Note: the PDK is modified. The flow below ran on IHP SG13G2 with a modified .lib file, in which the cells' delays, pin capacitances and power were randomly rescaled. The results are therefore not those of the original IHP SG13G2. The other PDK files (.lef, .gds, wire RC) are unchanged.

## src/rtl/buff_regs_bank.sv

```systemverilog
// NCH-wide set/clear buffer-register bank with sticky overflow and a snapshot serial readback engine.
// Define BUFF_REGS_PARITY_EN to append an odd-parity bit after the NCH data bits of each readback.
module buff_regs_bank #(
    parameter int NCH = 8,
    parameter int AW  = 3
) (
    input  logic           SIM_CLK,
    input  logic           SIM_RST,
    input  logic           V1,
    input  logic           SET_STB,
    input  logic [AW-1:0]  SET_ADDR,
    input  logic           CLR_STB,
    input  logic [NCH-1:0] CLR_MASK,
    input  logic           RD_START,
    output logic [NCH-1:0] BRD,
    output logic           OVF,
    output logic           RD_BUSY,
    output logic           SER_OUT,
    output logic           SER_VALID,
    output logic           RD_DONE
);

`ifdef BUFF_REGS_PARITY_EN
    localparam int SW = NCH + 1;
`else
    localparam int SW = NCH;
`endif
    localparam logic [AW:0] NBITS = (AW+1)'(SW);

    typedef enum logic [1:0] {IDLE, SHIFT, DONE} state_t;

    logic [NCH-1:0] brd_q, brd_d, set_vec, clr_vec;
    logic           ovf_q, ovf_d, addr_ok, ovf_evt;
    state_t         state_q;
    logic [SW-1:0]  shift_q, snap;
    logic [AW:0]    cnt_q;

    always_comb begin
        set_vec = '0;
        addr_ok = 1'b0;
        for (int i = 0; i < NCH; i++) begin
            if (SET_ADDR == AW'(i)) begin
                set_vec[i] = 1'b1;
                addr_ok    = 1'b1;
            end
        end
        clr_vec = CLR_STB ? CLR_MASK : '0;
        // A bit cleared on the same edge it is set never counts as an overflow.
        ovf_evt = SET_STB && (!addr_ok || (|(brd_q & set_vec & ~clr_vec)));
        brd_d   = SET_STB ? ((brd_q | set_vec) & ~clr_vec) : (brd_q & ~clr_vec);
        ovf_d   = ovf_q;
        if (CLR_STB && (&CLR_MASK)) ovf_d = 1'b0;
        if (ovf_evt) ovf_d = 1'b1;
    end

`ifdef BUFF_REGS_PARITY_EN
    assign snap = {brd_q, ~(^brd_q)};
`else
    assign snap = brd_q;
`endif

    always_ff @(posedge SIM_CLK or negedge SIM_RST) begin
        if (!SIM_RST) begin
            brd_q   <= '0;
            ovf_q   <= 1'b0;
            state_q <= IDLE;
            shift_q <= '0;
            cnt_q   <= '0;
        end else if (V1) begin
            brd_q <= brd_d;
            ovf_q <= ovf_d;
            case (state_q)
                IDLE: begin
                    // Snapshot is the pre-edge image, so this edge's set/clear is not in the stream.
                    if (RD_START) begin
                        state_q <= SHIFT;
                        shift_q <= snap;
                        cnt_q   <= NBITS;
                    end
                end
                SHIFT: begin
                    shift_q <= shift_q << 1;
                    cnt_q   <= cnt_q - 1'b1;
                    if (cnt_q == (AW+1)'(1)) state_q <= DONE;
                end
                DONE:    state_q <= IDLE;
                default: state_q <= IDLE;
            endcase
        end
    end

    assign BRD       = brd_q;
    assign OVF       = ovf_q;
    assign SER_VALID = (state_q == SHIFT);
    assign SER_OUT   = shift_q[SW-1] & (state_q == SHIFT);
    assign RD_DONE   = (state_q == DONE);
    assign RD_BUSY   = (state_q != IDLE);

endmodule

```

## config.mk

```make
export PLATFORM = ihp-sg13g2
export DESIGN_NAME = buff_regs_bank
export DESIGN_NICKNAME = d
export VERILOG_FILES = /design/src/rtl/buff_regs_bank.sv
export SDC_FILE = /design/constraint.sdc
export NUM_CORES = 1
export LEC_CHECK = 0
export BUFFER_PORTS_ARGS = -buffer_cell sg13g2_buf_2
export CORE_ASPECT_RATIO = 0.75
export CORE_MARGIN = 20
export CORE_UTILIZATION = 45
export CTS_CLUSTER_DIAMETER = 60
export DETAILED_ROUTE_END_ITERATION = 7
export LIB_FILES = /design/modified/sg13g2_stdcell_typ_1p20V_25C.lib
export PLACE_DENSITY = 0.68
export SKIP_LAST_GASP = 1
export SLEW_MARGIN = 20
export SYNTH_ARGS = -nofsm -noshare
export SYNTH_HDL_FRONTEND = slang
export SYNTH_SLANG_ARGS = --single-unit
```

## constraint.sdc

```tcl
create_clock -name SIM_CLK -period 3.1 [get_ports SIM_CLK]
set_input_delay 0 -clock SIM_CLK [delete_from_list [all_inputs] [get_ports SIM_CLK]]
set_output_delay 0 -clock SIM_CLK [all_outputs]
set_load 0.1 [all_outputs]
```

## ihp-sg13g2_excerpts/config.mk

```make
# Excerpt of ihp-sg13g2/config.mk
# The design's config.mk overrides what is set with ?=.
export DONT_USE_CELLS += \
sg13g2_lgcp_1 \
sg13g2_sighold \
sg13g2_slgcp_1 \
sg13g2_dfrbp_2
export IO_PLACER_V ?= Metal2
export IO_PLACER_H ?= Metal3
export MIN_ROUTING_LAYER    ?= Metal2
export MAX_ROUTING_LAYER    ?= Metal5
```

## ihp-sg13g2_excerpts/tech.lef

```lef
# Excerpt of ihp-sg13g2/lef/sg13g2_tech.lef
LAYER Metal2
  TYPE ROUTING ;
  DIRECTION VERTICAL ;
  PITCH 0.48 ;
  WIDTH 0.20 ;
END Metal2
LAYER Metal3
  TYPE ROUTING ;
  DIRECTION HORIZONTAL ;
  PITCH 0.42 ;
  WIDTH 0.20 ;
END Metal3
LAYER Metal4
  TYPE ROUTING ;
  DIRECTION VERTICAL ;
  PITCH 0.48 ;
  WIDTH 0.20 ;
END Metal4
LAYER Metal5
  TYPE ROUTING ;
  DIRECTION HORIZONTAL ;
  PITCH 0.42 ;
  WIDTH 0.20 ;
END Metal5
# Excerpt of ihp-sg13g2/lef/sg13g2_stdcell.lef
SITE CoreSite
  CLASS CORE ;
  SIZE 0.48 BY 3.78 ;
END CoreSite
```

## ihp-sg13g2_excerpts/setRC.tcl

```tcl
# Excerpt of ihp-sg13g2/setRC.tcl
# Resistance in kohm and capacitance in pF, per um of wire. Final timing uses extracted values instead.
set_layer_rc -layer Metal2 -resistance 2.53519E-03 -capacitance 1.69121E-04
set_layer_rc -layer Metal3 -resistance 1.54329E-03 -capacitance 1.82832E-04
set_layer_rc -layer Metal4 -resistance 6.31424E-04 -capacitance 1.66454E-04
set_layer_rc -layer Metal5 -resistance 6.84051E-04 -capacitance 8.57431E-05
set_wire_rc -signal -resistance 2.07259E-03 -capacitance 1.73072E-04
set_wire_rc -clock -resistance 2.48603E-03 -capacitance 1.44812E-04
```

## ihp-sg13g2_excerpts/modified/cells.lib

```liberty
/* modified .lib: these are not the original PDK's values */
/* Excerpt of the modified library that the flow read. Cells: for some kinds of gate, the type with
   the most total area after synthesis of run 1. Some cells of the worst setup path after layout of
   run 1 are included. Some of that path's arcs have their delay table, with only the index points
   near the path's slews and loads. The other tables are samples, cut to their first index points.
   Everything else is left out. */
/* /design/modified/sg13g2_stdcell_typ_1p20V_25C.lib (modified) */
library (sg13g2_stdcell_typ_1p20V_25C) {
  delay_model : table_lookup;
  capacitive_load_unit (1,pf);
  leakage_power_unit : "1pW";
  time_unit : "1ns";
  voltage_unit : "1V";
  input_threshold_pct_fall : 50;
  input_threshold_pct_rise : 50;
  nom_voltage : 1.2;
  output_threshold_pct_fall : 50;
  output_threshold_pct_rise : 50;
  slew_lower_threshold_pct_fall : 20;
  slew_lower_threshold_pct_rise : 20;
  slew_upper_threshold_pct_fall : 80;
  slew_upper_threshold_pct_rise : 80;
  power_lut_template (POWER_7x7ds1) {
    variable_1 : input_transition_time;
    variable_2 : total_output_net_capacitance;
  }
  lu_table_template (TIMING_DELAY_7x7ds1) {
    variable_1 : input_net_transition;
    variable_2 : total_output_net_capacitance;
  }
  power_lut_template (passive_POWER_7x1ds1) {
    variable_1 : input_transition_time;
  }
  cell (sg13g2_a21oi_1) {
    area : 9.072;
    cell_leakage_power : 59.528;
    pin (Y) {
      direction : "output";
      function : "!((A1*A2)+B1)";
      timing () {
        related_pin : "A1";
        timing_sense : negative_unate;
        timing_type : combinational;
        cell_fall (TIMING_DELAY_7x7ds1) {
          index_1 ("0.174, 0.3294, 0.6408");
          index_2 ("0.001, 0.0234");
          values ( \
            "0.0946843, 0.232427", \
            "0.122216, 0.29621", \
            "0.160646, 0.391374" \
          );
        }
      }
      internal_power () {
        related_pin : "B1";
        rise_power (POWER_7x7ds1) {
          index_1 ("0.0186, 0.0966");
          index_2 ("0.001, 0.0234, 0.039");
          values ( \
            "0.00282212, 0.00338519, 0.00333325", \
            "0.00274732, 0.00307201, 0.00313245" \
          );
        }
      }
    }
    pin (A1) {
      direction : "input";
      capacitance : 0.00313448;
    }
    pin (A2) {
      direction : "input";
      capacitance : 0.00317147;
    }
    pin (B1) {
      direction : "input";
      capacitance : 0.00299342;
    }
  }
  cell (sg13g2_and2_1) {
    area : 9.072;
    cell_leakage_power : 93.5748;
    pin (X) {
      direction : "output";
      function : "(A*B)";
      timing () {
        related_pin : "A";
        timing_sense : positive_unate;
        timing_type : combinational;
        cell_rise (TIMING_DELAY_7x7ds1) {
          index_1 ("0.0186, 0.0966");
          index_2 ("0.001, 0.0234");
          values ( \
            "0.0987833, 0.201272", \
            "0.146746, 0.250685" \
          );
        }
      }
    }
    pin (A) {
      direction : "input";
      capacitance : 0.00282224;
    }
    pin (B) {
      direction : "input";
      capacitance : 0.00281509;
    }
  }
  cell (sg13g2_buf_1) {
    area : 7.2576;
    pin (X) {
      direction : "output";
      function : "A";
      timing () {
        related_pin : "A";
        timing_sense : positive_unate;
        timing_type : combinational;
        cell_rise (TIMING_DELAY_7x7ds1) {
          index_1 ("0.0186, 0.0966, 0.174");
          index_2 ("0.039, 0.0648, 0.108");
          values ( \
            "0.274881, 0.399317, 0.607176", \
            "0.333674, 0.457914, 0.666092", \
            "0.370813, 0.495263, 0.703162" \
          );
        }
      }
    }
    pin (A) {
      direction : "input";
      capacitance : 0.00237656;
    }
  }
  cell (sg13g2_buf_2) {
    area : 9.072;
    pin (X) {
      direction : "output";
      function : "A";
      timing () {
        related_pin : "A";
        timing_sense : positive_unate;
        timing_type : combinational;
        cell_rise (TIMING_DELAY_7x7ds1) {
          index_1 ("0.0186, 0.0966, 0.174");
          index_2 ("0.001, 0.0468, 0.078");
          values ( \
            "0.0969982, 0.218329, 0.294043", \
            "0.16177, 0.284971, 0.360601", \
            "0.203678, 0.329442, 0.405188" \
          );
        }
      }
    }
    pin (A) {
      direction : "input";
      capacitance : 0.00275022;
    }
  }
  cell (sg13g2_buf_8) {
    area : 23.5872;
    cell_leakage_power : 249.368;
    pin (X) {
      direction : "output";
      function : "A";
    }
    pin (A) {
      direction : "input";
      capacitance : 0.00899407;
    }
  }
  cell (sg13g2_dfrbpq_1) {
    area : 48.9888;
    cell_leakage_power : 285.889;
    pin (Q) {
      direction : "output";
      function : "IQ";
      timing () {
        related_pin : "CLK";
        timing_sense : non_unate;
        timing_type : rising_edge;
        cell_rise (TIMING_DELAY_7x7ds1) {
          index_1 ("0.0186, 0.0966, 0.174");
          index_2 ("0.001, 0.0234");
          values ( \
            "0.157875, 0.223772", \
            "0.195822, 0.262299", \
            "0.221748, 0.288102" \
          );
        }
      }
    }
    pin (CLK) {
      direction : "input";
      capacitance : 0.00362828;
      internal_power () {
        rise_power (passive_POWER_7x1ds1) {
          index_1 ("0.0186, 0.0966");
          values ( \
            "0.0166807, 0.0160974" \
          );
        }
      }
    }
    pin (D) {
      direction : "input";
      capacitance : 0.0018597;
    }
    pin (RESET_B) {
      direction : "input";
      capacitance : 0.00666352;
    }
    ff (IQ,IQN) {
      clear : "RESET_B'";
      clocked_on : "CLK";
      next_state : "D";
    }
  }
  cell (sg13g2_inv_1) {
    area : 5.4432;
    cell_leakage_power : 33.3917;
    pin (Y) {
      direction : "output";
      function : "!(A)";
      timing () {
        related_pin : "A";
        timing_sense : negative_unate;
        timing_type : combinational;
        cell_rise (TIMING_DELAY_7x7ds1) {
          index_1 ("0.0186, 0.0966, 0.174");
          index_2 ("0.001, 0.0234, 0.039");
          values ( \
            "0.0347543, 0.143476, 0.216552", \
            "0.0673184, 0.215271, 0.291258", \
            "0.0835862, 0.272141, 0.356991" \
          );
        }
      }
    }
    pin (A) {
      direction : "input";
      capacitance : 0.00321154;
    }
  }
  cell (sg13g2_nand2_1) {
    area : 7.2576;
    cell_leakage_power : 47.1224;
    pin (Y) {
      direction : "output";
      function : "!(A*B)";
      timing () {
        related_pin : "B";
        timing_sense : negative_unate;
        timing_type : combinational;
        cell_fall (TIMING_DELAY_7x7ds1) {
          index_1 ("0.174, 0.3294");
          index_2 ("0.001, 0.0234, 0.039");
          values ( \
            "0.0784095, 0.208141, 0.279842", \
            "0.0978731, 0.262441, 0.343116" \
          );
        }
      }
    }
    pin (A) {
      direction : "input";
      capacitance : 0.00320338;
    }
    pin (B) {
      direction : "input";
      capacitance : 0.00330571;
    }
  }
  cell (sg13g2_nor2_1) {
    area : 7.2576;
    pin (Y) {
      direction : "output";
      function : "!(A+B)";
      timing () {
        related_pin : "A";
        timing_sense : negative_unate;
        timing_type : combinational;
        cell_rise (TIMING_DELAY_7x7ds1) {
          index_1 ("0.0186, 0.0966");
          index_2 ("0.001, 0.0234");
          values ( \
            "0.0436258, 0.179834", \
            "0.068235, 0.212202" \
          );
        }
      }
    }
    pin (A) {
      direction : "input";
      capacitance : 0.0040137;
    }
    pin (B) {
      direction : "input";
      capacitance : 0.00385316;
    }
  }
  cell (sg13g2_nor2b_1) {
    area : 9.072;
    cell_leakage_power : 88.5754;
    pin (Y) {
      direction : "output";
      function : "!(A+!B_N)";
    }
    pin (A) {
      direction : "input";
      capacitance : 0.00385899;
    }
    pin (B_N) {
      direction : "input";
      capacitance : 0.00299103;
    }
  }
  cell (sg13g2_o21ai_1) {
    area : 9.072;
    cell_leakage_power : 93.7136;
    pin (Y) {
      direction : "output";
      function : "!((A1+A2)*B1)";
      timing () {
        related_pin : "A1";
        timing_sense : negative_unate;
        timing_type : combinational;
        cell_rise (TIMING_DELAY_7x7ds1) {
          index_1 ("0.0186, 0.0966, 0.174");
          index_2 ("0.001, 0.0234, 0.039");
          values ( \
            "0.0688467, 0.230336, 0.340914", \
            "0.0982087, 0.263713, 0.374582", \
            "0.117301, 0.292278, 0.403553" \
          );
        }
      }
      internal_power () {
        related_pin : "B1";
        rise_power (POWER_7x7ds1) {
          index_1 ("0.0186, 0.0966, 0.174");
          index_2 ("0.001, 0.0234");
          values ( \
            "0.00298622, 0.00389179", \
            "0.00271579, 0.0034756", \
            "0.00297724, 0.00322053" \
          );
        }
      }
    }
    pin (A1) {
      direction : "input";
      capacitance : 0.00495618;
    }
    pin (A2) {
      direction : "input";
      capacitance : 0.00491068;
    }
    pin (B1) {
      direction : "input";
      capacitance : 0.00471816;
    }
  }
  cell (sg13g2_or2_2) {
    area : 10.8864;
    cell_leakage_power : 109.277;
    pin (X) {
      direction : "output";
      function : "(A+B)";
      timing () {
        related_pin : "A";
        timing_sense : positive_unate;
        timing_type : combinational;
        cell_rise (TIMING_DELAY_7x7ds1) {
          index_1 ("0.0186, 0.0966");
          index_2 ("0.001, 0.0468");
          values ( \
            "0.070572, 0.146478", \
            "0.114609, 0.19133" \
          );
        }
      }
    }
    pin (A) {
      direction : "input";
      capacitance : 0.00309467;
    }
    pin (B) {
      direction : "input";
      capacitance : 0.00287737;
    }
  }
}
```

Results with the modified .lib:
## Cells and area after synthesis of run 1, for the excerpt's cell types

Instances and area:

| library cell | number | total area (um2) |
|---|---|---|
| dfrbpq_1 | 23 | 1,126.7 |
| a21oi_1 | 25 | 226.8 |
| o21ai_1 | 16 | 145.2 |
| nor2b_1 | 14 | 127.0 |
| nand2_1 | 15 | 108.9 |
| buf_8 | 4 | 94.3 |
| nor2_1 | 10 | 72.6 |
| inv_1 | 8 | 43.5 |
| and2_1 | 4 | 36.3 |
| or2_2 | 1 | 10.9 |
| buf_2 | 1 | 9.1 |
| buf_1 | 1 | 7.3 |
| types not in the excerpt (10) | 33 | 346.4 |
| total | 155 | 2,355.0 |

## Slew, load and delay along the final worst setup path of run 1

Extracted parasitics: loads include the wires, and delays are computed at the effective capacitance, not at the whole load.

- Kind: input to register
- Input arrival: 0.0000 ns

Arc by arc:

| library cell | pins | transitions | input wire delay (ns) | input transition (ns) | fanout | load capacitance (pF) | cell delay (ns) |
|---|---|---|---|---|---|---|---|
| dlygate4sd3_1 | A->X | rise->rise | 0.0000 | 0.0000 | 1 | 0.0040 | 0.5981 |
| buf_2 | A->X | rise->rise | 0.0000 | 0.0656 | 2 | 0.0086 | 0.1562 |
| buf_1 | A->X | rise->rise | 0.0001 | 0.0530 | 8 | 0.0426 | 0.3175 |
| nand2_1 | B->Y | rise->fall | 0.0009 | 0.3085 | 3 | 0.0170 | 0.2094 |
| nor2_1 | B->Y | fall->rise | 0.0001 | 0.1558 | 4 | 0.0241 | 0.2417 |
| a21oi_1 | A1->Y | rise->fall | 0.0002 | 0.2274 | 1 | 0.0057 | 0.1358 |
| nor2_1 | A->Y | fall->rise | 0.0001 | 0.0934 | 1 | 0.0038 | 0.0851 |
| dlygate4sd3_1 | A->X | rise->rise | 0.0000 | 0.0650 | 1 | 0.0042 | 0.6577 |

- Data arrival time: 2.4030 ns
- Data required time: 3.3365 ns
- Setup slack: 0.9334 ns

Results with the modified .lib:
==> results of run 1 <==
[worst max-delay path, stage by stage]
cell	delay, ns
dlygate4sd3_1	0.60
buf_2	0.16
buf_1	0.32
nand2_1	0.21
nor2_1	0.24
a21oi_1	0.14
nor2_1	0.09
dlygate4sd3_1	0.66
[kinds of logic after synthesis]
kind of cell           Yosys count  synth area share (%)
flip-flops                      23                  47.8
buffers and inverters           14                  6.55
AO/OA/AOI/OAI                   47                  18.8
AND/OR/NAND/NOR                 71                  26.8
[layout make-up]
class	instances	area, µm²	area share (%)
Inverter	8	43.5	1.48
Clock buffer	6	87.1	2.97
Multi-Input combinational cell	118	1070	36.6
Sequential cell	23	1130	38.4
Timing Repair Buffer	56	604	20.6
[routing by layer]
metal	part of all wire [%]	global-route usage [%]	routed length (µm)	up-vias
Metal5	1.1	0	54	-
Metal4	2.2	0	106	3
Metal3	41	8.30	1980	26
Metal2	56	15.3	2720	564
Metal1	-	-	-	668
[through the flow]
step                power (mW)  instances
finish                    1.32        211
CTS                       1.33        211
floorplan                 1.12        155
global placement          1.16        189
global route              1.37        211
detailed placement        1.17        189
[sequential cells by signal, indices dropped and copies added, names as in the netlist]
name	count
state_q	2
OVF	1
shift_q	8
BRD	8
cnt_q	4
[path summary, 6_finish.rpt]
| check | startpoint | to | depth (start not counted) |
|---|---|---|---|
| setup / recovery | V1 | BRD[4] | 8 |
| hold / removal | SET_ADDR[1] | BRD[1] | 4 |
| setup reg to reg | state_q[1] | shift_q[7] | 6 |
| hold reg to reg | shift_q[7] | shift_q[7] | 2 |
| max in group asynchronous | SIM_RST | cnt_q[1] | 3 |
| min in group asynchronous | SIM_RST | shift_q[6] | 2 |
[power by group]
group          switching (mW)  internal (mW)
clock                  0.0701         0.0799
combinational           0.234          0.130
sequential             0.0481          0.756
[cell usage in the layout, fill, tap and decap left out, types with 2 or more instances in the layout]
cell / synthesis / layout
buf_2: 1 / 29
a21oi_1: 25 / 25
dfrbpq_1: 23 / 23
o21ai_1: 16 / 16
dlygate4sd3_1: 0 / 16
nand2_1: 15 / 15
nor2b_1: 14 / 14
buf_1: 1 / 11
nor2_1: 10 / 10
inv_1: 8 / 8
nand4_1: 8 / 8
buf_4: 0 / 6
nand3_1: 5 / 5
and2_1: 4 / 4
nand2b_1: 4 / 4
nand2_2: 3 / 3
a22oi_1: 3 / 3
nor3_1: 3 / 3
a21o_1: 3 / 3
nor4_1: 2 / 2
[timing repair]
action,4_1_cts,5_1_grt
hold endpoints to repair,15,0
hold buffers,16,0
endpoints found under the setup margin,0,0
==> results.sh, run 1 <==
export IMPL_outcome="finished clean"
export IMPL_grt_antenna_before_repair=0
export IMPL_antenna_cells=0
export IMPL_synth_most_common_cell="a21oi_1"
export IMPL_cts_path_max_buffers=2
export IMPL_grt_usage_pct=5.68
export IMPL_drv_slew=0
export IMPL_cts_resized=0
export IMPL_max_slew_margin_pct=81.2
export IMPL_ant_nets=0
export IMPL_die_w_um=124
export IMPL_start_kind="primary input"
export IMPL_setup_ws_ns=0.933
export IMPL_grt_overflow_total=0
export IMPL_num_tap_cells=0
export IMPL_rrSetupSlack_ns=1.45
export IMPL_synth_common_cells="a21oi_1 (25), dfrbpq_1 (23), o21ai_1 (16), nand2_1 (15), nor2b_1 (14)"
export IMPL_cp_end_kind="flop"
export IMPL_fmax_ghz=0.462
export IMPL_final_hold_viol_count=0
export IMPL_drive_gt1_share_pct=19.0
export IMPL_pre_cts_ws_ns=1.49
export IMPL_nFillCells=253
export IMPL_grt_pass1_vias=1250
export IMPL_worstPathArrival_ns=2.40
export IMPL_fin_tns_setup_ns=0
export IMPL_setup_violations=0
export IMPL_num_vias=1261
export IMPL_boundaryPins=30
export IMPL_drv_fanout=0
export IMPL_holdWs_ns=0.0423
export IMPL_crit_required_ns=3.34
export IMPL_wl_mm=4.87
export IMPL_fp_dieArea_mm2=0.0127
export IMPL_critPathKind="primary input to flop"
export IMPL_synthCells=155
export IMPL_dpl_hpwl_mm=3.84
export IMPL_coreArea_mm2=0.00471
export IMPL_clk_pin_slew_ns=0.08
export IMPL_seq_area_frac_synth_pct=47.8
export IMPL_leakage_nw=56.1
export IMPL_ys_top_cells_by_area="dfrbpq_1 (48%), a21oi_1 (9.6%), o21ai_1 (6.2%)"
export IMPL_cts_root_buf="buf_4"
export IMPL_yosys_most_used_dff="dfrbpq_1"
export IMPL_hold_path_class="primary input to flop"
export IMPL_worst_path_max_fanout=8
export IMPL_fin_skew_ns=0.00670
export IMPL_port_buffers=29
export IMPL_cts_inserted_buffers=5
export IMPL_initial_core_util_pct=50.0
export IMPL_synth_nets=172
export IMPL_ys_ff_latch=23
export IMPL_grt_max_degree=9
export IMPL_syn_area_mm2=0.00236
export IMPL_placed_area_mm2=0.00259
export IMPL_rsz0062_at_grt="false"
export IMPL_period_needed_ns=2.17
export IMPL_viasPerCell=5.98
export IMPL_clock_latency_ns=0.36
export IMPL_die_h_um=103
export IMPL_post_drt_wl_per_cell_um=23.1
export IMPL_cts_setup_buffers=0
export IMPL_peakVddDrop_mv=2.04
export IMPL_grt_pass1_wl_mm=8.11
export IMPL_timing_final_crit_share_pct=69.9
export IMPL_dr_pass1_iters=4
export IMPL_htreeDepth=2
export IMPL_place_congestion=0.511
export IMPL_fin_util_pct=62.4
export IMPL_drtIter0Drc=94
export IMPL_netlist_cell_type_count=22
export IMPL_syn_avg_cell_area_um2=15.2
export IMPL_fin_nets=229
export IMPL_cts_tree="done"
export IMPL_synth_top_area_share_pct=47.8
export IMPL_synth_top_cell_by_area="dfrbpq_1"
export IMPL_cap_violations=0
export IMPL_clkSinkCount=23
export IMPL_drc=0
export IMPL_syn_to_final_growth_pct=24.7
export IMPL_num_rows=15
export IMPL_yosysWarnings=1
export IMPL_post_route_cell_area_mm2=0.00294
export IMPL_worst_pin_slew_ns=0.471
export IMPL_p_per_area_mw_per_mm2=449
(Power assumes the default switching activity.)
==> run 2: changes to the inputs <==
==> constraint.sdc (replaced) <==
create_clock -name SIM_CLK -period 2.06 [get_ports SIM_CLK]
set_input_delay 0 -clock SIM_CLK [delete_from_list [all_inputs] [get_ports SIM_CLK]]
set_output_delay 0 -clock SIM_CLK [all_outputs]
set_load 0.1 [all_outputs]
Results with the modified .lib:
==> run 2 against run 1 <==
Net effect:
- flip-flop and latch count unchanged
- count of clock-buffer cells in the layout unchanged
- die area unchanged
- critical endpoint is now BRD[6]
- highest routed layer unchanged
==> results.sh, run 2 (synthesized netlist as in run 1, its figures left out) <==
export IMPL_crit_path_cell_trace="dlygate4sd3_1, buf_2, buf_1, nand2_1, nor2_1, and3_1, a21oi_1, inv_1"
export IMPL_clock_latency_ns=0.36
export IMPL_grt_overflow_total=0
export IMPL_min_path_cells=5
export IMPL_reg2reg_to="shift_q[6]"
export IMPL_viasPerCell=6.05
export IMPL_fin_tns_setup_ns=0
export IMPL_holdWs_ns=0.0831
export IMPL_path_depth=8
export IMPL_wl_metal4_um=183
export IMPL_outcome="finished clean"
export IMPL_crit_slowest_cell="dlygate4sd3_1"
export IMPL_syn_to_final_growth_pct=24.0
export IMPL_hold_path_class="primary input to flop"
export IMPL_drive_gt1_share_pct=19.0
export IMPL_layout_commonest_cell="buf_2"
export IMPL_p_switching_mw=0.540
export IMPL_wl_mm=5.15
export IMPL_critPathKind="primary input to flop"
export IMPL_cp_end_kind="flop"
export IMPL_worst_pin_slew_ns=0.472
export IMPL_max_slew_margin_pct=81.2
export IMPL_peakVddDrop_mv=4.10
export IMPL_r2r_cells=4
export IMPL_place_congestion=0.509
export IMPL_cpLargestDelayFamily="buffers and inverters"
export IMPL_cap_violations=0
export IMPL_grt_pass1_vias=1342
export IMPL_critPathMaxStageDelay_ns=0.60
export IMPL_path_buf_inv=4
export IMPL_pwr_share_clk_pct=11.6
export IMPL_startpoint="V1"
export IMPL_coreArea_mm2=0.00471
export IMPL_num_vias=1271
export IMPL_clk_pin_slew_ns=0.08
export IMPL_fp_dieArea_mm2=0.0127
export IMPL_dpl_hpwl_mm=3.83
export IMPL_rrSetupSlack_ns=0.68
export IMPL_num_rows=15
export IMPL_pwr_share_seq_pct=61.2
export IMPL_port_buffers=29
export IMPL_cts_resized=0
export IMPL_htreeDepth=2
export IMPL_dr_wl_metal3_mm=2.14
export IMPL_fin_skew_ns=0.00205
export IMPL_switching_share_pct=27.2
export IMPL_clkSinkCount=23
export IMPL_r2r_start="state_q[0]"
export IMPL_die_h_um=103
export IMPL_fin_nets=228
export IMPL_grt_pass1_wl_mm=8.40
export IMPL_ant_nets=0
export IMPL_dr_pass1_iters=4
export IMPL_antenna_cells=0
export IMPL_leakage_nw=56.9
export IMPL_grt_antenna_before_repair=0
export IMPL_wl_metal2_mm=2.80
export IMPL_cts_tree="done"
export IMPL_num_tap_cells=0
export IMPL_timing_final_crit_share_pct=77.1
export IMPL_p_per_area_mw_per_mm2=682
export IMPL_period_needed_ns=1.59
export IMPL_cts_path_max_buffers=2
export IMPL_worst_path_max_fanout=6
export IMPL_drtIter0Drc=82
export IMPL_grt_usage_pct=5.87
export IMPL_nFillCells=244
export IMPL_final_cell_mix="buf_2 (29), a21oi_1 (25), dfrbpq_1 (23), o21ai_1 (16)"
export IMPL_combPwrFrac_pct=27.2
export IMPL_final_hold_viol_count=0
export IMPL_cp_endpoint="BRD[6]"
export IMPL_boundaryPins=30
export IMPL_start_kind="primary input"
export IMPL_rsz0062_at_grt="false"
export IMPL_cts_setup_buffers=0
export IMPL_crit_required_ns=2.30
export IMPL_worstPathArrival_ns=1.83
export IMPL_setup_violations=0
export IMPL_fmax_ghz=0.629
export IMPL_drc=0
export IMPL_intPower_mw=1.45
export IMPL_cts_inserted_buffers=5
export IMPL_drv_fanout=0
export IMPL_die_w_um=124
export IMPL_cts_root_buf="buf_4"
export IMPL_grt_max_degree=9
export IMPL_initial_core_util_pct=50.0
export IMPL_post_drt_wl_per_cell_um=24.5
export IMPL_drv_slew=0
[run 2: cell types whose count changed in the layout (fill, tap and decap cells not counted)]
cell,delta
dlygate4sd3_1,-1
[run 2: layer usage]
layer | global-route usage (%) | vias to the layer above | share of wire, %
Metal1 | - | 667 | -
Metal4 | 0.370 | 3 | 3.6
Metal3 | 8.71 | 30 | 42
Metal2 | 15.3 | 571 | 54
Metal5 | 0 | - | 0.27
[run 2: power groups by stage]
stage          Combinational (mW)  Sequential (mW)  Clock, mW
5_1_grt                     0.576             1.23      0.252
2_1_floorplan               0.398             1.28          0
6_report                    0.540             1.22      0.231
3_5_place_dp                0.518             1.24          0
4_1_cts                     0.541             1.22      0.238
3_3_place_gp                0.508             1.23          0
[run 2: final cells by class]
cell class,count,area (µm²),share of cell area [%]
clock buffers,6,87.1,2.98
inverters,8,43.5,1.49
multi-input cells,118,1070,36.8
flip-flops and latches,23,1130,38.6
repair buffers,55,588,20.1
[run 2: worst min-delay path by stage]
| stage | slack, ns | endpoint | start |
|---|---|---|---|
| after floorplan | 0.1 | BRD[0] | SIM_RST |
| after global placement | 0.27 | state_q[1] | V1 |
| after detailed placement | 0.28 | state_q[1] | V1 |
| after CTS | 0.07 | OVF | CLR_STB |
| after global routing | 0.09 | OVF | CLR_STB |
| final | 0.08 | OVF | CLR_STB |
[run 2: repair_timing]
item                                   CTS  global route
endpoints found under the hold margin   16             0
hold buffers                            15             0
setup endpoints to repair                0             0
[run 2: stage by stage]
stage	power [mW]	util [%]	cells	worst slack (ns)	area (µm²)
global placement	1.74	55.0	189	0.768	2590
detailed placement	1.76	55.0	189	0.680	2590
global route	2.05	62.0	210	0.339	2920
finish	1.99	62.0	210	0.471	2920
floorplan	1.68	-	155	0.269	2360
CTS	1.99	62.0	210	0.457	2920
[run 2: worst reg2reg max path, stage delays in order, from the launching register on]
cell	delay, ns
dfrbpq_1	0.25
o21ai_1	0.32
buf_1	0.50
nand2_2	0.11
o21ai_1	0.06
==> run 3: changes to the inputs <==
--- a/config.mk
+++ b/config.mk
@@ -5,6 +5,7 @@
 export SDC_FILE = /design/constraint.sdc
 export NUM_CORES = 1
 export LEC_CHECK = 0
+export ABC_AREA = 1
 export BUFFER_PORTS_ARGS = -buffer_cell sg13g2_buf_2
 export CORE_ASPECT_RATIO = 0.75
 export CORE_MARGIN = 20
==> constraint.sdc (replaced) <==
create_clock -name SIM_CLK -period 1.61 [get_ports SIM_CLK]
set_input_delay 0 -clock SIM_CLK [delete_from_list [all_inputs] [get_ports SIM_CLK]]
set_output_delay 0 -clock SIM_CLK [all_outputs]
set_load 0.1 [all_outputs]
Results with the modified .lib:
==> run 3 against run 2 <==
Net effect:
- cell count is 13% higher
- synthesized area increased by 3.0%
- clock skew rose by 0.0071 ns
- wire length fell by 3.3%
- largest power group unchanged
- synthesized cell count is 15% higher
- core utilization decreased by 2.5 points
- sequential power increased by 34%
- setup slack worse by 0.32 ns
- via count grew 7.8%
- hold slack got worse by 0.024 ns
==> results.sh, run 3 <==
export IMPL_syn_to_final_growth_pct=25.3
export IMPL_cts_path_max_buffers=2
export IMPL_grt_max_degree=9
export IMPL_post_drt_wl_per_cell_um=20.9
export IMPL_place_congestion=0.497
export IMPL_dpl_hpwl_mm=3.87
export IMPL_netlist_cell_type_count=20
export IMPL_grt_pass1_wl_mm=8.16
export IMPL_initial_core_util_pct=47.5
export IMPL_coreArea_mm2=0.00511
export IMPL_peakVddDrop_mv=12.2
export IMPL_num_rows=16
export IMPL_boundaryPins=30
export IMPL_worst_pin_slew_ns=0.464
export IMPL_cts_tree="done"
export IMPL_final_hold_viol_count=0
export IMPL_syn_area_mm2=0.00243
export IMPL_crit_required_ns=1.86
export IMPL_synthCells=179
export IMPL_start_kind="primary input"
export IMPL_cap_violations=0
export IMPL_fin_nets=256
export IMPL_worstPathArrival_ns=1.71
export IMPL_clk_pin_slew_ns=0.09
export IMPL_leakage_nw=64.4
export IMPL_drv_fanout=0
export IMPL_die_w_um=125
export IMPL_max_slew_margin_pct=81.5
export IMPL_timing_final_crit_share_pct=90.6
export IMPL_synth_most_common_cell="nand2_1"
export IMPL_die_h_um=104
export IMPL_dpl_cell_count=219
export IMPL_final_cell_mix="nand2_1 (44), buf_2 (28), dfrbpq_1 (23), nor2_1 (21), o21ai_1 (21)"
export IMPL_ant_nets=0
export IMPL_seq_area_frac_synth_pct=46.4
export IMPL_yosys_most_used_dff="dfrbpq_1"
export IMPL_ys_ff_latch=23
export IMPL_synth_top_area_share_pct=46.4
export IMPL_cts_root_buf="buf_4"
export IMPL_drive_gt1_share_pct=18.5
export IMPL_critPathKind="primary input to flop"
export IMPL_cts_inserted_buffers=5
export IMPL_cts_setup_buffers=0
export IMPL_antenna_cells=0
export IMPL_ys_top_cells_by_area="dfrbpq_1 (46%), nand2_1 (13%), o21ai_1 (7.9%)"
export IMPL_fin_skew_ns=0.00911
export IMPL_htreeDepth=2
export IMPL_synth_common_cells="nand2_1 (44), dfrbpq_1 (23), nor2_1 (21), o21ai_1 (21), inv_1 (17)"
export IMPL_grt_pass1_vias=1339
export IMPL_num_tap_cells=0
export IMPL_synth_top_cell_by_area="dfrbpq_1"
export IMPL_fmax_ghz=0.685
export IMPL_p_per_area_mw_per_mm2=913
export IMPL_viasPerCell=5.76
export IMPL_period_needed_ns=1.46
export IMPL_clock_latency_ns=0.37
export IMPL_fin_util_pct=59.5
export IMPL_grt_antenna_before_repair=0
export IMPL_fin_cells=238
export IMPL_drc=0
export IMPL_drv_slew=0
export IMPL_dr_pass1_iters=4
export IMPL_num_vias=1370
export IMPL_wl_mm=4.98
export IMPL_drtIter0Drc=37
export IMPL_grt_usage_pct=5.60
export IMPL_hold_path_class="primary input to flop"
export IMPL_outcome="finished clean"
export IMPL_synth_nets=196
export IMPL_yosysWarnings=1
export IMPL_rsz0062_at_grt="false"
export IMPL_syn_avg_cell_area_um2=13.6
export IMPL_grt_overflow_total=0
export IMPL_worst_path_max_fanout=8
export IMPL_clkSinkCount=23
export IMPL_fin_tns_setup_ns=0
export IMPL_cp_end_kind="flop"
export IMPL_layout_commonest_cell="nand2_1"
export IMPL_fp_dieArea_mm2=0.0129
export IMPL_port_buffers=29
export IMPL_setup_violations=0
-- run 3: changes by cell type after synthesis, moves of 6 or more --
cell     before  now
a21oi_1      25   16
nand4_1       8    2
inv_1         8   17
nor2b_1      14    3
nand3_1       5   11
nor2_1       10   21
nand2_1      15   44
-- run 3: worst max-delay path: stages --
cell,delay (ns)
dlygate4sd3_1,0.59
buf_2,0.25
inv_8,0.08
nor2b_1,0.33
buf_1,0.29
nand3_1,0.12
nand2_1,0.05
-- run 3: area by class of cell --
class | count | area (µm²)
repair buffers | 56 | 582
flip-flops and latches | 23 | 1130
inverters | 21 | 140
fillers | 284 | 2070
multi-input cells | 132 | 1100
clock buffers | 6 | 87.1
-- run 3: logic make-up after synthesis --
family          count (synthesis)  share of synthesized area, %
simple gates                   92                          29.9
compound gates                 40                          15.6
buf+inv                        24                          8.08
flops                          23                          46.4
-- run 3: path summary, 6_finish.rpt --
| path | start | slack (ns) | depth (start not counted) | endpoint |
|---|---|---|---|---|
| setup reg to reg | state_q[0] | 0.34 | 5 | shift_q[3] |
| hold / removal | SET_STB | 0.06 | 4 | OVF |
| max in group asynchronous | SIM_RST | 0.40 | 3 | OVF |
| hold reg to reg | shift_q[2] | 0.33 | 2 | shift_q[2] |
| min in group asynchronous | SIM_RST | 0.60 | 2 | cnt_q[1] |
| setup / recovery | V1 | 0.15 | 7 | BRD[6] |
-- run 3: repair_timing --
action | 4_1_cts | 5_1_grt
setup endpoints to repair | 0 | 2
hold buffers | 14 | 0
resized for setup | 0 | 1
endpoints found under the hold margin | 13 | 0
-- run 3: power by group --
part	switching (mW)	internal (mW)
Clock	0.145	0.154
Combinational	0.574	0.272
Sequential	0.0900	1.54
Total	0.808	1.97
-- run 3: per-stage QoR --
| stage | hold WS, ns | instance area (µm²) | worst slack, ns | power, mW |
|---|---|---|---|---|
| after floorplan | 0.0980 | 2430 | 0.317 | 2.32 |
| after global placement | 0.301 | 2730 | 0.438 | 2.47 |
| after detailed placement | 0.306 | 2730 | 0.383 | 2.48 |
| after CTS | 0.0283 | 3050 | 0.0683 | 2.78 |
| after global routing | 0.0480 | 3040 | 0.0284 | 2.88 |
| final | 0.0589 | 3040 | 0.151 | 2.77 |
-- run 3: per-layer routing --
layer,vias up,GRT usage [%],share of wire [%],wire [µm]
Metal5,-,0,0.32,16
Metal4,4,0,3.0,149
Metal3,38,8.62,44,2170
Metal2,610,14.6,53,2640
Metal1,718,-,-,-
